### config.mk
export PLATFORM = ihp-sg13g2
export DESIGN_NAME = child_result_collector
export DESIGN_NICKNAME = d
export VERILOG_FILES = /design/src/rtl/child_result_collector.sv
export SDC_FILE = /design/constraint.sdc
export NUM_CORES = 1
export LEC_CHECK = 0
export BUFFER_PORTS_ARGS = -buffer_cell sg13g2_buf_2
export CAP_MARGIN = 15
export CORE_UTILIZATION = 49
export CTS_CLUSTER_SIZE = 4
export DETAILED_ROUTE_END_ITERATION = 8
export PLACE_DENSITY = 0.78
export SYNTH_ARGS = -nofsm -noshare
export SYNTH_HDL_FRONTEND = slang
export SYNTH_SLANG_ARGS = --single-unit
### constraint.sdc
create_clock -name clk -period 2.5 [get_ports clk]
set_clock_uncertainty 0.2 [all_clocks]
set_input_delay 0 -clock clk [delete_from_list [all_inputs] [get_ports clk]]
set_output_delay 0 -clock clk [all_outputs]
set_load 0.01 [all_outputs]
### src/rtl/child_result_collector.sv
`default_nettype none
// ============================================================================
// Module      : child_result_collector
// Description : Round-robin fan-in of N_CHILD valid/ready result streams into
//               one registered stream tagged with the source child index.
// Revision    : 1.0  initial release
// ============================================================================
module child_result_collector #(
   parameter int N_CHILD = 10,
   parameter int DATA_W  = 16
) (
   input  logic                        clk,
   input  logic                        rst_n,
   input  logic [N_CHILD-1:0]          in_valid,
   input  logic [N_CHILD*DATA_W-1:0]   in_data,
   output logic [N_CHILD-1:0]          in_ready,
   output logic                        out_valid,
   output logic [DATA_W-1:0]           out_data,
   output logic [3:0]                  out_idx,
   input  logic                        out_ready,
   output logic [15:0]                 xfer_cnt
);

   localparam logic [3:0] c_last_init = 4'(N_CHILD - 1);

   logic [3:0]        r_last_ptr;
   logic              w_load_en;
   logic              w_found;
   logic              w_in_xfer;
   logic [3:0]        w_grant;
   logic [4:0]        w_cand;
   logic [DATA_W-1:0] w_sel_data;

   // Candidate index walks last_ptr+1 .. last_ptr+N_CHILD, folded back into range.
   always_comb begin
      w_found = 1'b0;
      w_grant = '0;
      w_cand  = '0;
      for (int k = 0; k < N_CHILD; k++) begin
         w_cand = {1'b0, r_last_ptr} + 5'd1 + 5'(k);
         if (w_cand >= 5'(N_CHILD))
            w_cand = w_cand - 5'(N_CHILD);
         if (!w_found && in_valid[w_cand[3:0]]) begin
            w_found = 1'b1;
            w_grant = w_cand[3:0];
         end
      end
   end

   assign w_load_en  = !out_valid || out_ready;
   assign w_in_xfer  = rst_n && w_load_en && w_found;
   assign w_sel_data = in_data[int'(w_grant)*DATA_W +: DATA_W];

   always_comb begin
      in_ready = '0;
      if (w_in_xfer)
         in_ready[w_grant] = 1'b1;
   end

   always_ff @(posedge clk or negedge rst_n) begin
      if (!rst_n) begin
         out_valid  <= 1'b0;
         out_data   <= '0;
         out_idx    <= '0;
         xfer_cnt   <= '0;
         r_last_ptr <= c_last_init;
      end else begin
         if (out_valid && out_ready)
            xfer_cnt <= xfer_cnt + 16'd1;
         // A new grant replaces the entry even while it is being drained.
         if (w_in_xfer) begin
            out_valid  <= 1'b1;
            out_data   <= w_sel_data;
            out_idx    <= w_grant;
            r_last_ptr <= w_grant;
         end else if (out_ready) begin
            out_valid  <= 1'b0;
         end
      end
   end

endmodule
`default_nettype wire

After elaboration in Yosys (flattened, before gate mapping)
Index checks and enable logic that the tools add are counted.

Register bits after elaboration: 41. Input bits: 173. Output and inout bits: 47. Word-level logic and storage cells: 129.

Reductions and logical operators: 25. Add/sub/neg operators: 21. Shift-type cells: 1. Mux-type cells: 55. Order comparisons: 22.

Operator list (count): 160-bit by 9-bit variable part select with 16-bit output (1); 4-bit 2-to-1 mux (20); 4-bit by 5-bit < comparator with 1-bit output, second input constant (11); 5-bit by 4-bit greater-or-equal comparator with 1-bit output, second input constant (10); 1-bit binary-select mux with 4-bit select (10); 4-bit subtractor, second input constant (10); 1-bit 2-to-1 mux (23); 5-bit by 3-bit adder with 5-bit output, second input constant (4); 16-bit by 1-bit adder with 16-bit output, second input constant (1); 1-bit logical AND (13); 5-bit by 2-bit adder with 5-bit output, second input constant (2); 5-bit by 4-bit adder with 5-bit output, second input constant (2); 1-bit logical NOT (10); 10-bit 2-to-1 mux (1); 4-bit by 1-bit adder with 5-bit output, second input constant (1); 5-bit by 1-bit adder with 5-bit output, second input constant (1); 1-bit demux with 4-bit select (1); 4-bit by 1-bit greater-or-equal comparator with 1-bit output, second input constant (1); 2-bit nonzero test (1); 1-bit logical OR (1).

Depth between registers and ports, before layout
Gate-level depths: netlist (run 1).

Depth in word-level cells: 38. Depth in mapped cells: 19. Gate-level depth less buffers: 11.

Least setup slack after synthesis (run 1)
No wires, ideal clock.

Kind: reg2reg. From: reg r_last_ptr[3]. To: reg out_data[15]. Path buffers: 7. Cell stages (with the launch flop): 19. Data arrival time: 2.180 ns. Slack: -0.010 ns. Clock period less this slack: 2.510 ns. Cell sequence: dfrbpq_1 buf_16 and2_1 buf_2 a21oi_1 a221oi_1 a221oi_1 and2_1 buf_8 nand2_2 buf_4 or4_1 and4_1 buf_4 buf_4 buf_2 mux2_1 a221oi_1 a22oi_1.

Word-level cells in the longest chain between the ends: 34.

Ends and longest elaborated chain: from (decl) (RTL line 26) `logic [3:0] r_last_ptr;`; from (signal assigned) (RTL line 66) `r_last_ptr <= c_last_init;`; from (signal assigned) (RTL line 75) `r_last_ptr <= w_grant;`; 4-bit by 1-bit adder with 5-bit output (*) (RTL line 40) `w_cand = {1'b0, r_last_ptr} + 5'd1 + 5'(k);`; branches (longest 33 deep; another with 5-bit by 1-bit adder with 5-bit output); to (signal assigned) (RTL line 73) `out_data <= w_sel_data;`; to (decl) (RTL line 18) `output logic [DATA_W-1:0] out_data,`.

Mark *: on every way between the ends. The select of a mux whose other input is x is not followed. A chain may end at the register's enable or synchronous reset.

==> results of run 1 <==
[stage by stage]
stage          util, %  area (sq um)  setup slack [ns]  hold WS (ns)  instances
2_1_floorplan        -         10370           0.03965       -0.1030        799
3_3_place_gp     67.08         13970           -0.3479       0.01915       1228
3_5_place_dp     67.08         13970           -0.3784       0.02190       1228
4_1_cts          79.11         16470           -0.1909     0.0007584       1369
5_1_grt          82.80         17240           -0.8292       0.02322       1425
6_report         82.80         17240           -0.8375       0.02255       1425
[layout by cell type (no fill, tap or decap), types with 37 or more instances in the layout]
cell / count
buf_2: 302
buf_8: 55
mux2_1: 68
nor2_1: 50
inv_1: 61
buf_1: 271
o21ai_1: 48
a221oi_1: 100
a22oi_1: 37
dlygate4sd3_1: 71
[critical path, delay by kind of cell, from the launching register on]
| kind | cells | cell delay, ns |
|---|---|---|
| DFF | 1 | 0.23 |
| buffers and inverters | 6 | 0.64 |
| AOI/OAI and AO/OA | 6 | 1.18 |
| and+or+nand+nor | 5 | 0.92 |
[path summary, 6_finish.rpt]
path | endpoint | slack, ns | cells past startpoint
max in group asynchronous | out_data[15] | 0.67 | 6
max reg2reg | out_data[12] | -0.84 | 17
min reg2reg | xfer_cnt[14] | 0.09 | 1
min | out_data[5] | 0.02 | 4
max | out_data[12] | -0.84 | 17
min in group asynchronous | xfer_cnt[0] | 0.24 | 2
[state kept, by name, summed over array words and instances (netlist names)]
register / count
out_data: 16
out_idx: 4
r_last_ptr: 2
xfer_cnt: 16
out_valid: 1
[cell type report]
class | instances | area, sq um
Clock buffer | 15 | 255.8
Clock inverter | 1 | 5.443
Fill cell | 615 | 3582
Inverter | 62 | 344.7
Multi-Input combinational cell | 599 | 7230
Sequential cell | 39 | 1918
Timing Repair Buffer | 709 | 7486
[cells by family after synthesis]
group	count (synthesis)	share of synthesized area, %
compound gates	257	29.65
xor+xnor	20	2.803
buf+inv	161	14.26
flops	39	18.45
mux	72	13.19
simple gates	250	21.65
[layer usage]
layer / share of wire (%) / routed length, microns / up-vias
Metal3: 33 / 19460 / 1849
Metal1: - / - / 4222
Metal5: 2.1 / 1215 / -
Metal2: 38 / 22440 / 4859
Metal4: 27 / 15930 / 226
[repair_timing]
item                                    in CTS  in global routing
pin swaps                                   72                 92
endpoints found under the setup margin      32                 36
setup buffers                               60                 66
hold buffers                                71                  0
hold endpoints to repair                    24                  0
gates resized for setup                    108                 78
==> flow_summary.toml, run 1 <==
[status]
status = "complete, but fails checks"
violations = "negative setup slack"

[routing]
wire_per_inst_microns = 41.43
drc = 0
viasPerCell = 7.829
firstDrtPassIters = 5
vias = 11160
drtIter0Drc = 1691
detail-route-antenna-nets = 0
drt_wl_total_microns = 59040

[sta]
slew_violations = 0
setup_ws_ns = -0.8375
slew_headroom_pct = 86.95
worst-slew-pin-transition_ns = 0.3272
tns_ns = -23.22
drv_fanout = 0
fin_crit_ns = 3.338
rsz0062_at_grt = "true"
fmax_ghz = 0.2996
post-route-period-util_pct = 133.5
setup_violations = 34
finalHoldViolCount = 0

[yosys]
synth.cell_area_sq_um = 10360
yosysMostFrequentCell = "a221oi_1"
ys_seq_area_share_pct = 18.45
synth_largest_area_cell = "dfrbpq_1"
yosysUniqueCellTypes = 40
syn_area_per_cell_sq_um = 12.96
synth_fp_nets = 972
synth_top_flop_cell = "dfrbpq_1"
synthCells = 799
synth_top_area_share_pct = 18.45
synth_common_cells = "a221oi_1 (100), mux2_1 (69), nor2_1 (64)"
synth_warnings = 1
ys_seq_elements = 39
ys_top_cells_by_area = "dfrbpq_1 (18%), a221oi_1 (14%), mux2_1 (12%)"

[min_path]
min_from = "in_data[133]"
hold_path.class = "input pin to flip-flop"

[final_layout]
nets = 1593
antenna_cells = 0
syn2layout_area_growth_pct = 66.44
layout-drive-gt1-share_pct = 32.35

[grt]
grt_pass1_wl_microns = 74070
grtUsageTotal_pct = 20.41
grt-ovfl-total = 0
use_metal2_pct = 51.05
first_global_vias = 9328
grt_max_degree = 9
metal4_usage_pct = 10.15
busiest_layer = "Metal2"
antenna_found_initial = 0
metal3_usage_pct = 24.88

[floorplanning]
start_util_pct = 49.75
fp.dieH_microns = 180.4
ioPinCount = 220
nWellTaps = 0
rows = 38
die_w_microns = 180.4
die_area_sq_um = 32540
coreArea_sq_um = 20820

[worst_setup_path]
slowest_delay_ns = 0.31
crit_top_cell = "a221oi_1"
path_cells = "buf_2 > or2_2 > buf_8 > o21ai_1 > a22oi_1 > nand3_1 > and4_2 > buf_1 > nand4_1 > buf_4 > buf_1 > buf_4 > nor3_1 > a221oi_1 > a221oi_1 > a221oi_1 > a22oi_1"
startpoint = "out_idx[1]"
path_max_fanout = 5
crit_slowest_cell = "a221oi_1"
critPathArrivalTime_ns = 3.14
critPathCaptureType = "flip-flop"
r2r-start = "out_idx[1]"
cp.required_ns = 2.31
worst-setup-path-type = "flip-flop to flip-flop"
cp-start-kind = "flip-flop"

[place]
place_congestion = 0.5707
dp_hpwl_microns = 30290
numPortBuffers = 219

[clock_network]
clk_pin_slew_ns = 0.04
cts_tree = "built"
cts_inserted_buffers = 9
cts_root_buffer = "buf_8"
htreeDepth = 3
clk_latency_ns = 0.18
clk_path_buf_depth = 2
cts_sinks = 39

[run]
drv_cap = 0
Power of run 1 is left out: the tool's default activity adds up to more than one toggle a clock period on the data nets, which glitch-free logic cannot reach.
==> run 2, diff against run 1 <==
--- a/config.mk
+++ b/config.mk
@@ -10,7 +10,7 @@
 export CORE_UTILIZATION = 49
 export CTS_CLUSTER_SIZE = 4
 export DETAILED_ROUTE_END_ITERATION = 8
-export PLACE_DENSITY = 0.78
+export PLACE_DENSITY = 0.9
 export SYNTH_ARGS = -nofsm -noshare
 export SYNTH_HDL_FRONTEND = slang
 export SYNTH_SLANG_ARGS = --single-unit
==> run 2 against run 1 <==
Effect of this change: hold slack lost 0.050 ns; utilization grew 0.17 points; the run ends with design-rule violations, negative hold slack, negative setup slack unresolved; setup slack worse by 0.16 ns; non-clock buffer count is 13 lower; via count is 7.8% higher; fmax decreased by 4.5%; cell count shrank 0.91%; cell area grew 0.20%; global-route usage up 1.8 points; count of clock-buffer cells in the layout unchanged.
==> flow_summary.toml, run 2 (synthesis results as in run 1) <==
[status]
status = "complete, but fails checks"
violations = "design-rule violations, negative hold slack, negative setup slack"

[sta]
drv_fanout = 0
fin_crit_ns = 3.494
setup_ws_ns = -0.9942
rsz0062_at_grt = "true"
slew_headroom_pct = 81.04
setup_violations = 37
finalHoldViolCount = 1
holdWs_ns = -0.02787
slew_violations = 0
worst-slew-pin-transition_ns = 0.4754
fmax_ghz = 0.2862
post-route-period-util_pct = 139.8

[worst_setup_path]
startpoint = "r_last_ptr[3]"
cp-start-kind = "flip-flop"
ff2ff_path_depth = 18
r2r-start = "r_last_ptr[3]"
critPathCaptureType = "flip-flop"
worst-setup-path-type = "flip-flop to flip-flop"
cp.required_ns = 2.30
critPathArrivalTime_ns = 3.30
path_max_fanout = 8

[routing]
firstDrtPassIters = 9
drt_wl_total_microns = 66930
detail-route-antenna-nets = 0
wire_per_inst_microns = 47.40
drc = 27
viasPerCell = 8.519
drtIter0Drc = 2489
vias = 12030

[final_layout]
nets = 1580
final_cells = 1412
antenna_cells = 0
layout-drive-gt1-share_pct = 32.37
fill_cells = 549
syn2layout_area_growth_pct = 66.77
seq_area_sq_um = 1918
mostFrequentLayoutCells = "buf_2 (285), buf_1 (270), a221oi_1 (100)"
reg.largest.list = "out_data (16), xfer_cnt (16), out_idx (4)"
multiInputGateArea_sq_um = 7194
layout_commonest_cell = "buf_2"

[clock_network]
cts_sinks = 39
cts_inserted_buffers = 9
cts_tree = "built"
htreeDepth = 3
clk_latency_ns = 0.19
clk_path_buf_depth = 2
clk_pin_slew_ns = 0.04
cts_root_buffer = "buf_8"

[grt]
grtUsageTotal_pct = 22.21
grt_pass1_wl_microns = 79660
first_global_vias = 9714
grt-ovfl-total = 0
grt_max_degree = 9
antenna_found_initial = 0

[place]
numPortBuffers = 219
dp_hpwl_microns = 33060
dp.cells = 1217
place_congestion = 0.6056

[min_path]
holdPathStages = 4
hold_path.class = "input pin to flip-flop"
min_from = "in_data[134]"

[floorplanning]
start_util_pct = 49.75
die_area_sq_um = 32540
fp.dieH_microns = 180.4
coreArea_sq_um = 20820
ioPinCount = 220
nWellTaps = 0
die_w_microns = 180.4
rows = 38

[run]
drv_cap = 0
run 2: cell type report:
class                   instances  area share (%)
multi-input cells             599           41.64
repair buffers                696           43.73
flip-flops and latches         39           11.10
clock buffers                  15           1.481
clock inverters                 1         0.03151
inverters                      62           2.006
run 2: critical path, cell delays in order, from the launching register on:
cell	delay, ns
dfrbpq_2	0.27
buf_1	0.23
inv_1	0.16
a21oi_1	0.13
a221oi_1	0.14
o21ai_1	0.26
buf_1	0.16
a21oi_2	0.11
a21oi_1	0.14
or4_1	0.19
buf_1	0.11
nand4_1	0.16
buf_2	0.13
nor4_2	0.24
buf_8	0.15
buf_16	0.08
buf_16	0.06
a221oi_1	0.08
a22oi_1	0.25
run 2: per-layer routing:
| layer | GRT usage, % | share of wire, % | routed length [microns] |
|---|---|---|---|
| Metal2 | 52.93 | 35 | 23200 |
| Metal3 | 25.66 | 32 | 21220 |
| Metal4 | 15.54 | 30 | 20410 |
| Metal5 | 0 | 3.1 | 2100 |
run 2: timing repair:
| action | in CTS | in global routing |
|---|---|---|
| hold buffers | 61 | 1 |
| resized for setup | 96 | 104 |
| endpoints found under the setup margin | 32 | 36 |
| hold endpoints to repair | 22 | 1 |
| setup buffers | 62 | 70 |
| pin swaps | 54 | 65 |
run 2: through the flow:
stage	setup WS, ns	utilization (%)	hold slack [ns]	cell area, sq um	TNS (ns)
after floorplan	0.03965	-	-0.1030	10370	0
final	-0.9942	82.96	-0.02787	17270	-24.21
after detailed placement	-0.4566	67.08	0.02067	13970	-9.169
after CTS	-0.1964	77.54	0.0001666	16150	-3.852
after global routing	-0.9542	82.96	-0.006179	17270	-22.33
after global placement	-0.2823	67.04	0.02238	13960	-4.676
run 2: worst paths after layout:
check,to,slack (ns)
max,out_data[15],-0.99
min,out_data[6],-0.03
min reg2reg,xfer_cnt[15],0.14
max reg2reg,out_data[15],-0.99
min in group asynchronous,xfer_cnt[14],0.25
max in group asynchronous,out_data[3],0.85
Power of run 2 is left out for the same reason.
==> run 3, diff against run 2 <==
--- a/config.mk
+++ b/config.mk
@@ -7,6 +7,7 @@
 export LEC_CHECK = 0
 export BUFFER_PORTS_ARGS = -buffer_cell sg13g2_buf_2
 export CAP_MARGIN = 15
+export CORE_MARGIN = 20
 export CORE_UTILIZATION = 49
 export CTS_CLUSTER_SIZE = 4
 export DETAILED_ROUTE_END_ITERATION = 8
==> run 3 against run 2 <==
Effect of this change: the flow finishes with violations (negative setup slack); non-clock buffer count decreased by 16; critical path depth decreased by 1; fmax increased by 0.89%; hold slack improved by 0.059 ns; utilization increased by 1.9 points; largest cell class unchanged.
==> flow_summary.toml, run 3 (synthesis results as in run 1) <==
[status]
status = "complete, but fails checks"
violations = "negative setup slack"

[worst_setup_path]
crit_buf_inv = 6
crit_top_cell = "buf_8"
worst-setup-path-type = "flip-flop to flip-flop"
crit_slowest_cell = "a221oi_1"
path_max_fanout = 6
slowest_delay_ns = 0.40
critPathArrivalTime_ns = 3.28
cp.required_ns = 2.31
cp-start-kind = "flip-flop"
cp_top_family = "compound AO/OA/AOI/OAI gates"
path_cells = "buf_1 > nor2b_2 > buf_2 > nand4_1 > o21ai_1 > nor2b_2 > and3_1 > a221oi_1 > o21ai_1 > a221oi_1 > buf_8 > buf_8 > buf_8 > buf_8 > mux2_1 > a221oi_1 > a22oi_1"
critPathCaptureType = "flip-flop"

[sta]
setup_violations = 37
worst-slew-pin-transition_ns = 0.4308
holdWs_ns = 0.03067
slew_headroom_pct = 82.82
drv_fanout = 0
setup_ws_ns = -0.9632
post-route-period-util_pct = 138.5
slew_violations = 0
finalHoldViolCount = 0
rsz0062_at_grt = "true"
fmax_ghz = 0.2887
fin_crit_ns = 3.463

[clock_network]
cts_sinks = 39
cts_inserted_buffers = 9
cts_root_buffer = "buf_8"
htreeDepth = 3
clk_pin_slew_ns = 0.03
cts_tree = "built"
clk_latency_ns = 0.18
clk_path_buf_depth = 2

[floorplanning]
nWellTaps = 0
rows = 37
die_w_microns = 185.4
start_util_pct = 51.09
fp.dieH_microns = 185.4
coreArea_sq_um = 20270
die_area_sq_um = 34370
ioPinCount = 220

[grt]
grtUsageTotal_pct = 20.67
metal4_usage_pct = 13.63
grt-ovfl-total = 0
antenna_found_initial = 0
metal3_usage_pct = 24.71
grt_pass1_wl_microns = 77350
use_metal2_pct = 48.76
busiest_layer = "Metal2"
first_global_vias = 9551
grt_max_degree = 9

[routing]
wire_per_inst_microns = 47.27
viasPerCell = 8.436
firstDrtPassIters = 6
vias = 11780
drtIter0Drc = 2342
drt_wl_total_microns = 65990
drc = 0
detail-route-antenna-nets = 0

[place]
numPortBuffers = 219
dp_hpwl_microns = 33540
place_congestion = 0.5668

[final_layout]
layout_commonest_cell = "buf_2"
antenna_cells = 0
layout-drive-gt1-share_pct = 34.74
mostFrequentLayoutCells = "buf_2 (298), buf_1 (255), a221oi_1 (100)"
syn2layout_area_growth_pct = 66.19
reg.largest.list = "out_data (16), xfer_cnt (16), out_idx (4)"
nets = 1564

[run]
drv_cap = 0

[min_path]
hold_path.class = "input pin to flip-flop"
==> run 3: cell count changes in the layout (fill, tap and decap cells not counted), moves of 5 or more <==
cell	change
buf_1	-15
a21oi_2	+5
a21oi_1	-5
dlygate4sd3_1	-19
buf_8	+5
buf_2	+13
==> run 3: path summary, 6_finish.rpt <==
| path | startpoint | slack (ns) | end | depth (start not counted) |
|---|---|---|---|---|
| worst max register to register | r_last_ptr[3] | -0.96 | out_data[6] | 17 |
| worst max-delay path | r_last_ptr[3] | -0.96 | out_data[6] | 17 |
| worst min-delay path | in_data[58] | 0.03 | out_data[10] | 4 |
| worst min register to register | xfer_cnt[14] | 0.12 | xfer_cnt[14] | 1 |
| max in group asynchronous | rst_n | 1.61 | out_data[11] | 3 |
| min in group asynchronous | rst_n | 0.09 | xfer_cnt[9] | 2 |
==> run 3: what timing repair did <==
item	in CTS	in global routing
endpoints found under the setup margin	32	37
resized for setup	92	144
hold buffers	40	3
setup buffers	68	84
endpoints found under the hold margin	12	1
pin swaps	64	95
==> run 3: cell type report <==
| cell class | count | area (sq um) |
|---|---|---|
| inverter | 62 | 350.2 |
| multi-input combinational | 599 | 7252 |
| clock buffer | 15 | 255.8 |
| fill | 568 | 3059 |
| sequential | 39 | 1918 |
| timing repair buffer | 680 | 7434 |
| clock inverter | 1 | 5.443 |
==> run 3: metal layers <==
layer   part of all wire (%)  vias to the layer above  routed length, microns
Metal1                     -                     4167                       -
Metal3                    32                     2090                   20890
Metal4                    30                      453                   19540
Metal5                   3.5                        -                    2305
Metal2                    35                     5067                   23260
==> run 3: metrics by stage <==
stage / instances / cell area, sq um / TNS, ns / util, % / setup slack, ns
5_1_grt: 1396 / 17220 / -21.84 / 84.91 / -0.8856
6_report: 1396 / 17220 / -22.28 / 84.91 / -0.9632
3_5_place_dp: 1209 / 13880 / -6.868 / 68.47 / -0.3396
2_1_floorplan: 799 / 10370 / 0 / - / 0.03965
4_1_cts: 1326 / 15800 / -3.441 / 77.93 / -0.2046
3_3_place_gp: 1209 / 13880 / -2.366 / 68.47 / -0.1906
==> run 3: worst min-delay path, cell delays in order <==
cell	delay, ns
buf_2	0.06
mux2_1	0.11
a221oi_1	0.10
a22oi_1	0.07
Power of run 3 is left out for the same reason.
